===== config.mk =====
export PLATFORM = ihp-sg13g2
export DESIGN_NAME = apb_adder_slave
export DESIGN_NICKNAME = d
export VERILOG_FILES = /design/src/rtl/apb_adder_pkg.sv /design/src/rtl/serial_adder8.sv /design/src/rtl/apb_adder_slave.sv
export SDC_FILE = /design/constraint.sdc
export NUM_CORES = 1
export LEC_CHECK = 0
export BUFFER_PORTS_ARGS = -buffer_cell sg13g2_buf_2
export CAP_MARGIN = 20
export CORE_ASPECT_RATIO = 1.75
export CORE_MARGIN = 20
export CORE_UTILIZATION = 50
export CTS_BUF_LIST = sg13g2_buf_8 sg13g2_buf_16
export DETAILED_ROUTE_END_ITERATION = 10
export GPL_TIMING_DRIVEN = 0
export PLACE_DENSITY = 0.72
export SLEW_MARGIN = 30
export SYNTH_ARGS = -nofsm -noshare
export SYNTH_HDL_FRONTEND = slang
export SYNTH_HIERARCHICAL = 1
export SYNTH_SLANG_ARGS = --single-unit

===== constraint.sdc =====
create_clock -name pclk -period 1.77 [get_ports pclk]
set_input_delay 0.177 -clock pclk [delete_from_list [all_inputs] [get_ports pclk]]
set_output_delay 0.177 -clock pclk [all_outputs]
set_load 0.01 [all_outputs]

===== src/rtl/apb_adder_pkg.sv =====
// apb_adder_pkg: register map, control/status bit positions and FSM state types
package apb_adder_pkg;
   localparam logic [4:0] OFF_OPA    = 5'h00;
   localparam logic [4:0] OFF_OPB    = 5'h04;
   localparam logic [4:0] OFF_CTRL   = 5'h08;
   localparam logic [4:0] OFF_RESULT = 5'h0C;
   localparam logic [4:0] OFF_STATUS = 5'h10;
   localparam int CTRL_START    = 0;
   localparam int CTRL_CLR_DONE = 1;
   localparam int STAT_BUSY  = 0;
   localparam int STAT_DONE  = 1;
   localparam int STAT_CARRY = 2;
   typedef enum logic [1:0] {B_IDLE, B_SETUP, B_ACCESS} bus_state_t;
   typedef enum logic {C_IDLE, C_RUN} calc_state_t;
endpackage


===== src/rtl/serial_adder8.sv =====
// serial_adder8: LSB-first bit-serial 8-bit adder, one bit per clock over 8 clocks
module serial_adder8
   import apb_adder_pkg::*;
(
   input  logic       clk,
   input  logic       rst,
   input  logic       start,
   input  logic [7:0] a,
   input  logic [7:0] b,
   output logic       busy,
   output logic       done,
   output logic [7:0] sum,
   output logic       cout
);
   calc_state_t state;
   logic [2:0] cnt;
   logic [7:0] sa, sb;
   logic [6:0] acc;
   logic       c, bit_s, bit_c;
   assign bit_s = sa[0] ^ sb[0] ^ c;
   assign bit_c = (sa[0] & sb[0]) | (sa[0] & c) | (sb[0] & c);
   assign busy  = state == C_RUN;
   // sum/cout are only meaningful in the done cycle, when the last bit is in flight
   assign done  = busy && cnt == 3'd7;
   assign sum   = {bit_s, acc};
   assign cout  = bit_c;
   always_ff @(posedge clk) begin
      if (rst) begin
         state <= C_IDLE;
         cnt   <= '0;
         sa    <= '0;
         sb    <= '0;
         acc   <= '0;
         c     <= 1'b0;
      end else if (state == C_IDLE) begin
         if (start) begin
            state <= C_RUN;
            cnt   <= '0;
            sa    <= a;
            sb    <= b;
            c     <= 1'b0;
         end
      end else begin
         sa    <= sa >> 1;
         sb    <= sb >> 1;
         c     <= bit_c;
         acc   <= {bit_s, acc[6:1]};
         cnt   <= cnt + 3'd1;
         state <= cnt == 3'd7 ? C_IDLE : C_RUN;
      end
   end
endmodule


===== src/rtl/apb_adder_slave.sv =====
// apb_adder_slave: APB3 completer with operand/result registers around a serial adder
module apb_adder_slave
   import apb_adder_pkg::*;
#(
   parameter logic [31:0] BASE_ADDR   = 32'h00D0_AD00,
   parameter int          WAIT_STATES = 0
) (
   input  logic        pclk,
   input  logic        preset,
   input  logic        psel_i,
   input  logic        penable_i,
   input  logic        pwrite_i,
   input  logic [31:0] paddr_i,
   input  logic [7:0]  pwdata_i,
   output logic [7:0]  prdata_o,
   output logic        pready_o,
   output logic        pslverr_o,
   output logic        irq_o
);
   bus_state_t  bstate;
   logic [1:0]  wcnt;
   logic [31:0] rel;
   logic [4:0]  off;
   logic [7:0]  opa, opb, result, status, rdata, add_sum;
   logic        carry, done_flag, add_busy, add_done, add_cout;
   logic        hit, stall, err, commit, ctrl_wr, start;
   assign rel     = paddr_i - BASE_ADDR;
   assign off     = rel[4:0];
   assign hit     = rel <= 32'h10 && rel[1:0] == 2'b00;
   assign stall   = hit && !pwrite_i && off == OFF_RESULT && add_busy;
   assign pready_o = bstate != B_IDLE && psel_i && penable_i && wcnt == 2'd0 && !stall;
   assign err     = !hit || (pwrite_i && (off == OFF_RESULT || off == OFF_STATUS)) ||
                    (pwrite_i && add_busy && (off == OFF_OPA || off == OFF_OPB ||
                                              (off == OFF_CTRL && pwdata_i[CTRL_START])));
   assign commit  = pready_o && pwrite_i && !err;
   assign ctrl_wr = commit && off == OFF_CTRL;
   assign start   = ctrl_wr && pwdata_i[CTRL_START];
   always_comb begin
      status             = '0;
      status[STAT_BUSY]  = add_busy;
      status[STAT_DONE]  = done_flag;
      status[STAT_CARRY] = carry;
      rdata = off == OFF_OPA ? opa : off == OFF_OPB ? opb :
              off == OFF_RESULT ? result : off == OFF_STATUS ? status : '0;
   end
   assign prdata_o  = pready_o && !pwrite_i && !err ? rdata : '0;
   assign pslverr_o = pready_o && err;
   assign irq_o     = done_flag;
   serial_adder8 u_add (
      .clk(pclk), .rst(preset), .start(start), .a(opa), .b(opb),
      .busy(add_busy), .done(add_done), .sum(add_sum), .cout(add_cout)
   );
   // wait states are consumed only while not stalled on a busy RESULT read, so the two add up
   always_ff @(posedge pclk) begin
      if (preset) begin
         bstate <= B_IDLE;
         wcnt   <= '0;
      end else if (bstate == B_IDLE || !penable_i) begin
         if (psel_i && !penable_i) begin
            bstate <= B_SETUP;
            wcnt   <= 2'(WAIT_STATES);
         end else
            bstate <= B_IDLE;
      end else if (pready_o || !psel_i)
         bstate <= B_IDLE;
      else begin
         bstate <= B_ACCESS;
         if (wcnt != 2'd0 && !stall) wcnt <= wcnt - 2'd1;
      end
   end
   // completion outranks a same-cycle CLR_DONE; START cannot coincide with completion
   always_ff @(posedge pclk) begin
      if (preset) begin
         opa       <= '0;
         opb       <= '0;
         result    <= '0;
         carry     <= 1'b0;
         done_flag <= 1'b0;
      end else begin
         if (commit && off == OFF_OPA) opa <= pwdata_i;
         if (commit && off == OFF_OPB) opb <= pwdata_i;
         if (add_done) result <= add_sum;
         carry     <= add_done ? add_cout : start ? 1'b0 : carry;
         done_flag <= add_done || (done_flag && !(ctrl_wr && (pwdata_i[CTRL_START] || pwdata_i[CTRL_CLR_DONE])));
      end
   end
endmodule

==> metrics, run 1 <==
Synth area leader dfrbpq_1; Reg clk slew, reported paths approximately 30 ps; Area growth, synth to finish 32.6%; Post-Syn Area between 6000 and 7000 um^2; pwr/cell area 457 nW/um^2; Yosys top cell area share a little under half; fmax 585 MHz; mux share of post-synthesis cell area 6.62%; vias in the first global route ~3,300; hold depth 3; Die W about 120 um; Routed Metal2 length 7960 um; die height 188 um; Worst-Margin Slew 242 ps; 1st-iter DRT viols 270; Worst Setup Path Type input pin to output port; core area ~12,000 um^2; R2R setup slack about 80 ps; num rows 38; R2R depth 11; # nets final 597; IO Port Bufs 55; Synth Instances approximately 390; CTS HTree Levels 4; worst skew pair latency 290 ps; vias per inst between 6 and 7; Ant. Diodes 0; clock sink count 58; Routed Antenna Nets 0; peak supply drop 13,700 uV; relative slew slack 90.4%; fillers ~600; GPL Wtd Cong 0.541; Cells after DPL between 500 and 600; Total GRT Usage 8.74%; status finished with violations; final setup fails 0; Avg Cell Area, Syn about 16 um^2; GRT Residual Overflow 0; share of post-route cells with drive strength above 1 23.9%; fin crit share a little over nine tenths; largest net degree at the start of global routing 17; failing checks max-fanout violations; Initial Util approximately 52%; Yosys cell types 37; Critical R2R Launch bstate[1]; first-pass GRT wire length approximately 22,000 um; post-DP HPWL 11,600 um; Critical Path AT between 1500 and 2000 ps; multi-input logic area 2970 um^2; Startpoint Class input pin; top area cells in the synthesized netlist dfrbpq_1 45%, a21oi_1 7.4%, nand2_1 7.3%; worst hold path type input pin to flop; Lkg Pwr between 200 and 300 nW; post-synthesis sequential area ratio 45.5%; final hold violations 0; CTS Buf Count 17; setup slack after layout about 59 ps; critical path fanouts, max 8; Final Instance Area between 8000 and 9000 um^2; main combinational cell family by area after synthesis simple AND/OR/NAND/NOR gates; synth warn 4; pre-CTS setup slack -921 ps; Setup TNS 0 ps; post-synthesis compound-gate area fraction between 10% and 20%; crit end category output port; drt drc 0; Worst Skew around 6.4 ps; FF/Latch Area about 2800 um^2; crit path time final 1710 ps; XOR/XNOR Fraction of Synth Area less than 1%; # IOs 56; clock root buffer buf_8; Metal4 WL 1400 um; WP data required about 1600 ps; antenna violations before repair 0; via count ~3,400; routed wl Metal3 about 5500 um; simple-gate portion of the synthesized area between 20% and 30%; Post-DP Area 7330 um^2; final slew viol count 0; Post-Route WL 14,900 um; final std cells w/o fill 556; Seq cells post-synth 58; clk buf depth 2; drt first pass iters 4; max-fanout violation count 1; drt wl/cell 26.7 um; die area 23,400 um^2; Max-Cap Viols 0; Final Util between 60% and 70%; Tapcell Cnt 0; start point of the worst hold path pwdata_i[3]; Crit Reg-Reg Endpoint opb[6]; TritonCTS clock tree built; Hold EP opb[3]
critical path: stages:
cell     delay, ps
buf_2           60
or4_1          200
nor4_1         120
and4_1         200
nand3_1         80
buf_2          120
buf_8          100
buf_8           80
or3_1          200
a21oi_2         90
buf_2          100
layout by cell type (no fill, tap or decap), types with 10 or more instances in the layout:
cell type	n
a21oi_1	47
nand4_1	18
buf_2	69
nand3_1	11
buf_16	18
mux2_1	14
dfrbpq_1	58
a22oi_1	12
a21oi_2	10
nand2_1	63
nor2_1	18
tiehi	58
buf_1	35
o21ai_1	25
inv_1	14
where the power goes:
part / switching [mW] / internal [mW]
Sequential: 0.000347 / 1.78
Combinational: 0.0812 / 0.0546
Clock: 0.511 / 1.36
cells in the mapped netlist:
cell type and count:
nand2_1 63, dfrbpq_1 58, a21oi_1 51, o21ai_1 25
nor2_1 19, nand4_1 18, mux2_1 14, a22oi_1 12
nand3_1 11, buf_1 9, buf_2 9, inv_1 8
mux2_2 8, a21oi_2 6, nand2_2 6, nor3_1 6
or2_1 6, a21o_1 5, nor2b_1 5, or3_1 5
buf_8 4, nand2b_1 4, nor4_1 4, or4_1 4
a221oi_1 3, and2_1 3, and4_1 3, buf_16 3
buf_4 3, and3_1 2, inv_2 2, tiehi 2
xnor2_1 2, nand3b_1 1, nor2_2 1, nor3_2 1
or2_2 1
flip-flops by register name, indices dropped and copies added, names as in the netlist:
name        count
u_add/busy      1
u_add/c         1
bstate          2
u_add/acc       7
result          8
u_add/sa        8
irq_o           1
u_add/sb        8
carry           1
wcnt            2
opb             8
u_add/cnt       3
opa             8
routing by layer:
layer	global-route usage [%]	part of all wire, %
Metal5	0	0.081
Metal4	1.12	9.4
Metal3	11.3	37
Metal2	24.3	54
per-stage QoR:
stage                     hold WS [ps]  power, mW
final                             70.2       3.78
after global placement             281       1.91
after floorplan                    263       1.85
after global routing              64.9       3.87
after CTS                         57.6       3.79
after detailed placement           285       1.92
cells by family (layout without fill, tap and decap cells):
family | count (synthesis) | after routing
AOI/OAI and AO/OA | 102 | 102
xor gates and xnor gates | 2 | 2
buffers and inverters | 38 | 151
DFF | 58 | 58
muxes | 22 | 22
other | 2 | 58
and+or+nand+nor | 163 | 163
how the worst max path moves through the flow:
stage / from / depth (start not counted) / end / slack [ps]
5_1_grt: bstate[0] / 9 / prdata_o[7] / -30
3_3_place_gp: paddr_i[7] / 12 / u_add/sa[0] / -150
6_report: paddr_i[26] / 11 / prdata_o[0] / 60
4_1_cts: paddr_i[3] / 13 / prdata_o[0] / 9
2_1_floorplan: paddr_i[26] / 11 / u_add/sa[0] / 90
3_5_place_dp: paddr_i[3] / 16 / u_add/sa[1] / -920
timing repair:
| item | 4_1_cts | 5_1_grt |
|---|---|---|
| pin swaps | 4 | 8 |
| hold buffers | 0 | 0 |
| setup buffers | 4 | 8 |
| setup endpoints to repair | 27 | 30 |
| gates cloned | 0 | 0 |
| gates resized for setup | 11 | 13 |
area by class of cell:
cell class	count	share of cell area, %
clock buffer	17	9.04
sequential	58	34.3
clock inverter	6	0.394
multi-input combinational	289	35.8
timing repair buffer	91	9.94
buffer	27	4.75
tie	58	5.08
inverter	10	0.701
Note: power is estimated with default switching activity, not from simulation.
==> run 2: changes to the inputs <==
CORE_UTILIZATION = 40   (was 50)
PLACE_DENSITY = 0.59   (was 0.72)
==> metrics, run 2 (synthesized netlist as in run 1, its figures left out) <==
# nets final between 600 and 700; fillers approximately 900; Worst-Margin Slew roughly 260 ps; FF/Latch Area about 2800 um^2; commonest non-fill, non-tap cell in the layout buf_2; Reg clk slew, reported paths about 30 ps; 1st-iter DRT viols ~250; Hold WS about 82 ps; clk buf depth 2; Worst Skew a little under 3 ps; crit end category output port; relative slew slack about 90%; core area around 15,000 um^2; GRT Residual Overflow 0; GPL Wtd Cong 0.489; # IOs between 50 and 60; failing checks max-fanout violations; Flop pwr share between 40% and 50%; num rows 43; Cells after DPL 522; vias per inst 5.97; max-fanout violation count 1; vias in the first global route around 3,300; Area growth, synth to finish 33.9%; worst skew pair latency 290 ps; Post-Route WL around 16,000 um; Max-Cap Viols 0; status finished with violations; Startpoint Class input pin; WP data required between 1500 and 2000 ps; Net Sw Frac 15.3%; Worst Setup Path Type input pin to output port; Total GRT Usage 7.88%; peak supply drop between 3000 and 4000 uV; crit path time final between 1500 and 2000 ps; Tapcell Cnt 0; drt wl/cell 27.8 um; die area roughly 28,000 um^2; clock network fraction of total power around 49%; IO Port Bufs 55; post-DP HPWL around 12,000 um; switching pwr slightly below 0.6 mW; share of post-route cells with drive strength above 1 23.5%; final slew viol count 0; Critical Path AT 1520 ps; critical path fanouts, max 8; multi-input logic area a little under 3000 um^2; fmax just under 600 MHz; Hold Buf Count CTS 0; Die W between 100 and 150 um; via count between 3,000 and 4,000; Final Util roughly 55%; CTS Buf Count 17; drt first pass iters 4; Ant. Diodes 0; pwr/cell area 450 nW/um^2; die height 205 um; Routed Antenna Nets 0; fin crit share around 96%; largest net degree at the start of global routing 17; Lkg Pwr around 480 nW; final setup fails 0; TritonCTS clock tree built; final std cells w/o fill around 560; final hold violations 0; most frequent cells in the layout 66 x buf_2, 63 x nand2_1, 58 x dfrbpq_1, 58 x tiehi, 48 x a21oi_1; CTS HTree Levels 4; Initial Util 40.9%; drt drc 0; clock root buffer buf_8; Comb pwr share roughly 3.6%; antenna violations before repair 0; first-pass GRT wire length roughly 23,000 um; worst hold path type input pin to flop; clock sink count 58; Pint 3.19 mW
[run 2: cell types whose count changed in the layout (fill, tap and decap cells not counted)]
cell / delta
buf_16: +1
a21oi_1: +1
buf_4: +1
nor2_1: -1
nor2_2: +1
a21oi_2: -1
buf_2: -3
buf_1: +7
[run 2: worst max-delay path, cell delays in order]
cell and delay [ps]:
buf_2 60, or2_1 100, nor4_1 200, and4_1 220, nand3_1 90, buf_4 110, buf_8 80, buf_8 80
or3_1 210, a21oi_2 80, buf_2 100
[run 2: cell type report]
class / count / share of cell area, %
inverters: 10 / 0.694
tie cells: 58 / 5.03
flip-flops and latches: 58 / 34.0
repair buffers: 97 / 10.5
multi-input cells: 289 / 35.4
clock inverters: 6 / 0.390
clock buffers: 17 / 8.95
plain buffers: 27 / 5.03
[run 2: timing repair]
action,4_1_cts,5_1_grt
pin swaps,5,10
setup buffers,9,9
gates resized for setup,12,16
endpoints found under the setup margin,29,32
[run 2: worst paths after layout]
kind	to	slack, ps	from	depth (start not counted)
max	prdata_o[1]	80	paddr_i[7]	11
min	opb[2]	80	pwdata_i[2]	3
max reg2reg	u_add/sa[2]	150	bstate[0]	12
min reg2reg	wcnt[1]	300	wcnt[1]	2
[run 2: per-stage QoR]
step                      power, mW  area, um^2  setup slack [ps]  setup TNS (ps)
final                          3.77        8370              76.1               0
after global routing           3.87        8370             -15.2           -15.4
after CTS                      3.79        8230              3.04               0
after detailed placement       1.92        7330              -893          -14970
after global placement         1.91        7160              -198           -2630
after floorplan                1.85        6660              92.8               0
[run 2: power groups by stage]
stage          clock, mW  combinational, mW  sequential (mW)
3_5_place_dp           0              0.126             1.79
3_3_place_gp           0              0.116             1.79
2_1_floorplan          0             0.0593             1.79
6_report            1.86              0.134             1.78
5_1_grt             1.95              0.146             1.78
4_1_cts             1.88              0.129             1.78
[run 2: layer usage]
metal   share of wire, %  routed length (um)  GRT usage [%]  vias up
Metal5             0.077                  12              0        -
Metal2                54                8420           22.7     1480
Metal4                12                1830           1.06        4
Metal1                 -                   -              -     1706
Metal3                34                5380           9.52      164
==> run 3: changes to the inputs <==
HOLD_SLACK_MARGIN = 0.12   (was default)
==> metrics, run 3 (synthesized netlist as in run 1, its figures left out) <==
status finished with violations; failing checks max-fanout violations; Reg clk slew, reported paths approximately 30 ps; drt wl/cell 27.8 um; WP data required ~1600 ps; max-fanout violation count 1; Critical R2R Launch bstate[0]; clock network fraction of total power between 40 and 50%; drt drc 0; # IOs 56; final std cells w/o fill roughly 570; die area between 20,000 and 30,000 um^2; commonest non-fill, non-tap cell in the layout buf_2; final setup fails 0; antenna violations before repair 0; Ant. Diodes 0; share of post-route cells with drive strength above 1 23.1%; first-pass GRT wire length roughly 23,000 um; crit path time final around 1700 ps; R2R setup slack around 150 ps; drt first pass iters 4; Critical Path AT 1520 ps; pwr/cell area approximately 440 nW/um^2; Total GRT Usage under 10%; fmax just under 600 MHz; peak supply drop 3280 uV; die height slightly above 200 um; crit end category output port; Hold EP bstate[0]; CTS HTree Levels 4; Cells after DPL ~520; worst skew pair latency 290 ps; clock root buffer buf_8; clk buf depth 2; Startpoint Class input pin; CTS Buf Count 17; Max-Cap Viols 0; Tapcell Cnt 0; Setup TNS 0 ps; Pint around 3.2 mW; vias in the first global route 3,335; 1st-iter DRT viols between 200 and 300; fin crit share a little over nine tenths; Routed Antenna Nets 0; Net Sw Frac roughly 15%; start point of the worst hold path penable_i; largest net degree at the start of global routing 17; Worst Setup Path Type input pin to output port; switching pwr 0.583 mW; Flop pwr share a little under half; Worst-Margin Slew ~260 ps; Initial Util 40.9%; R2R depth 12; Die W 134 um; Worst Skew between 2 and 3 ps; GRT Residual Overflow 0; # nets final 613; GPL Wtd Cong 0.489; final hold violations 0; TritonCTS clock tree built; Area growth, synth to finish 36.5%; hold depth 4; final slew viol count 0; most frequent cells in the layout 66 x buf_2, 63 x nand2_1, 58 x dfrbpq_1, 58 x tiehi, 48 x a21oi_1; Lkg Pwr between 400 and 500 nW; worst hold path type input pin to flop; post-DP HPWL approximately 12,000 um; core area between 15,000 and 20,000 um^2; Comb pwr share 3.9%; critical path fanouts, max 8; Post-Route WL approximately 16,000 um; fillers a little under 900; vias per inst 5.95; via count approximately 3,400; IO Port Bufs 55; Crit Reg-Reg Endpoint u_add/sa[2]; clock sink count 58; num rows 43; relative slew slack between 80% and 90%
[run 3: metal layers]
metal | track usage, % | wire length, um
Metal3 | 9.55 | 5390
Metal4 | 1.31 | 1780
Metal2 | 22.9 | 8680
Metal5 | 0 | 44
[run 3: worst max-delay path, cell delays in order]
cell	delay, ps
buf_2	60
or2_1	100
nor4_1	200
and4_1	220
nand3_1	90
buf_4	110
buf_8	80
buf_8	80
or3_1	210
a21oi_2	80
buf_2	100
[run 3: cell type report]
cell class	count	area, um^2	share of cell area (%)
Buffer	27	421	4.93
Clock buffer	17	749	8.78
Clock inverter	6	32.7	0.383
Inverter	10	58.1	0.681
Multi-Input combinational cell	289	2960	34.8
Sequential cell	58	2840	33.3
Tie cell	58	421	4.93
Timing Repair Buffer	107	1040	12.2
[run 3: worst max-delay path by stage]
stage,start,end,slack [ps],cells past startpoint
floorplan,paddr_i[26],u_add/sa[0],90,11
global placement,paddr_i[26],u_add/sa[3],-200,12
detailed placement,paddr_i[3],u_add/sb[4],-890,16
CTS,bstate[0],u_add/sa[0],3,12
global route,paddr_i[0],opb[7],-20,17
finish,paddr_i[7],prdata_o[1],80,11
[run 3: per-stage QoR]
stage	setup slack (ps)	power, mW	utilization, %	instance area (um^2)	hold slack (ps)
floorplan	92.8	1.85	-	6660	263
global placement	-198	1.91	46.8	7160	287
detailed placement	-893	1.92	47.9	7330	290
CTS	3.04	3.80	54.9	8390	130
global route	-15.2	3.88	55.8	8530	138
finish	76.4	3.78	55.8	8530	136
[run 3: timing repair]
item,4_1_cts,5_1_grt
pin swaps,5,10
gates resized for setup,12,16
setup buffers,9,9
endpoints found under the hold margin,17,0
endpoints found under the setup margin,29,32
hold buffers,10,0
[run 3: power groups by stage]
stage	Combinational, mW	Clock (mW)	Sequential, mW
3_3_place_gp	0.116	0	1.79
6_report	0.148	1.86	1.78
3_5_place_dp	0.126	0	1.79
5_1_grt	0.161	1.95	1.78
2_1_floorplan	0.0593	0	1.79
4_1_cts	0.143	1.88	1.78
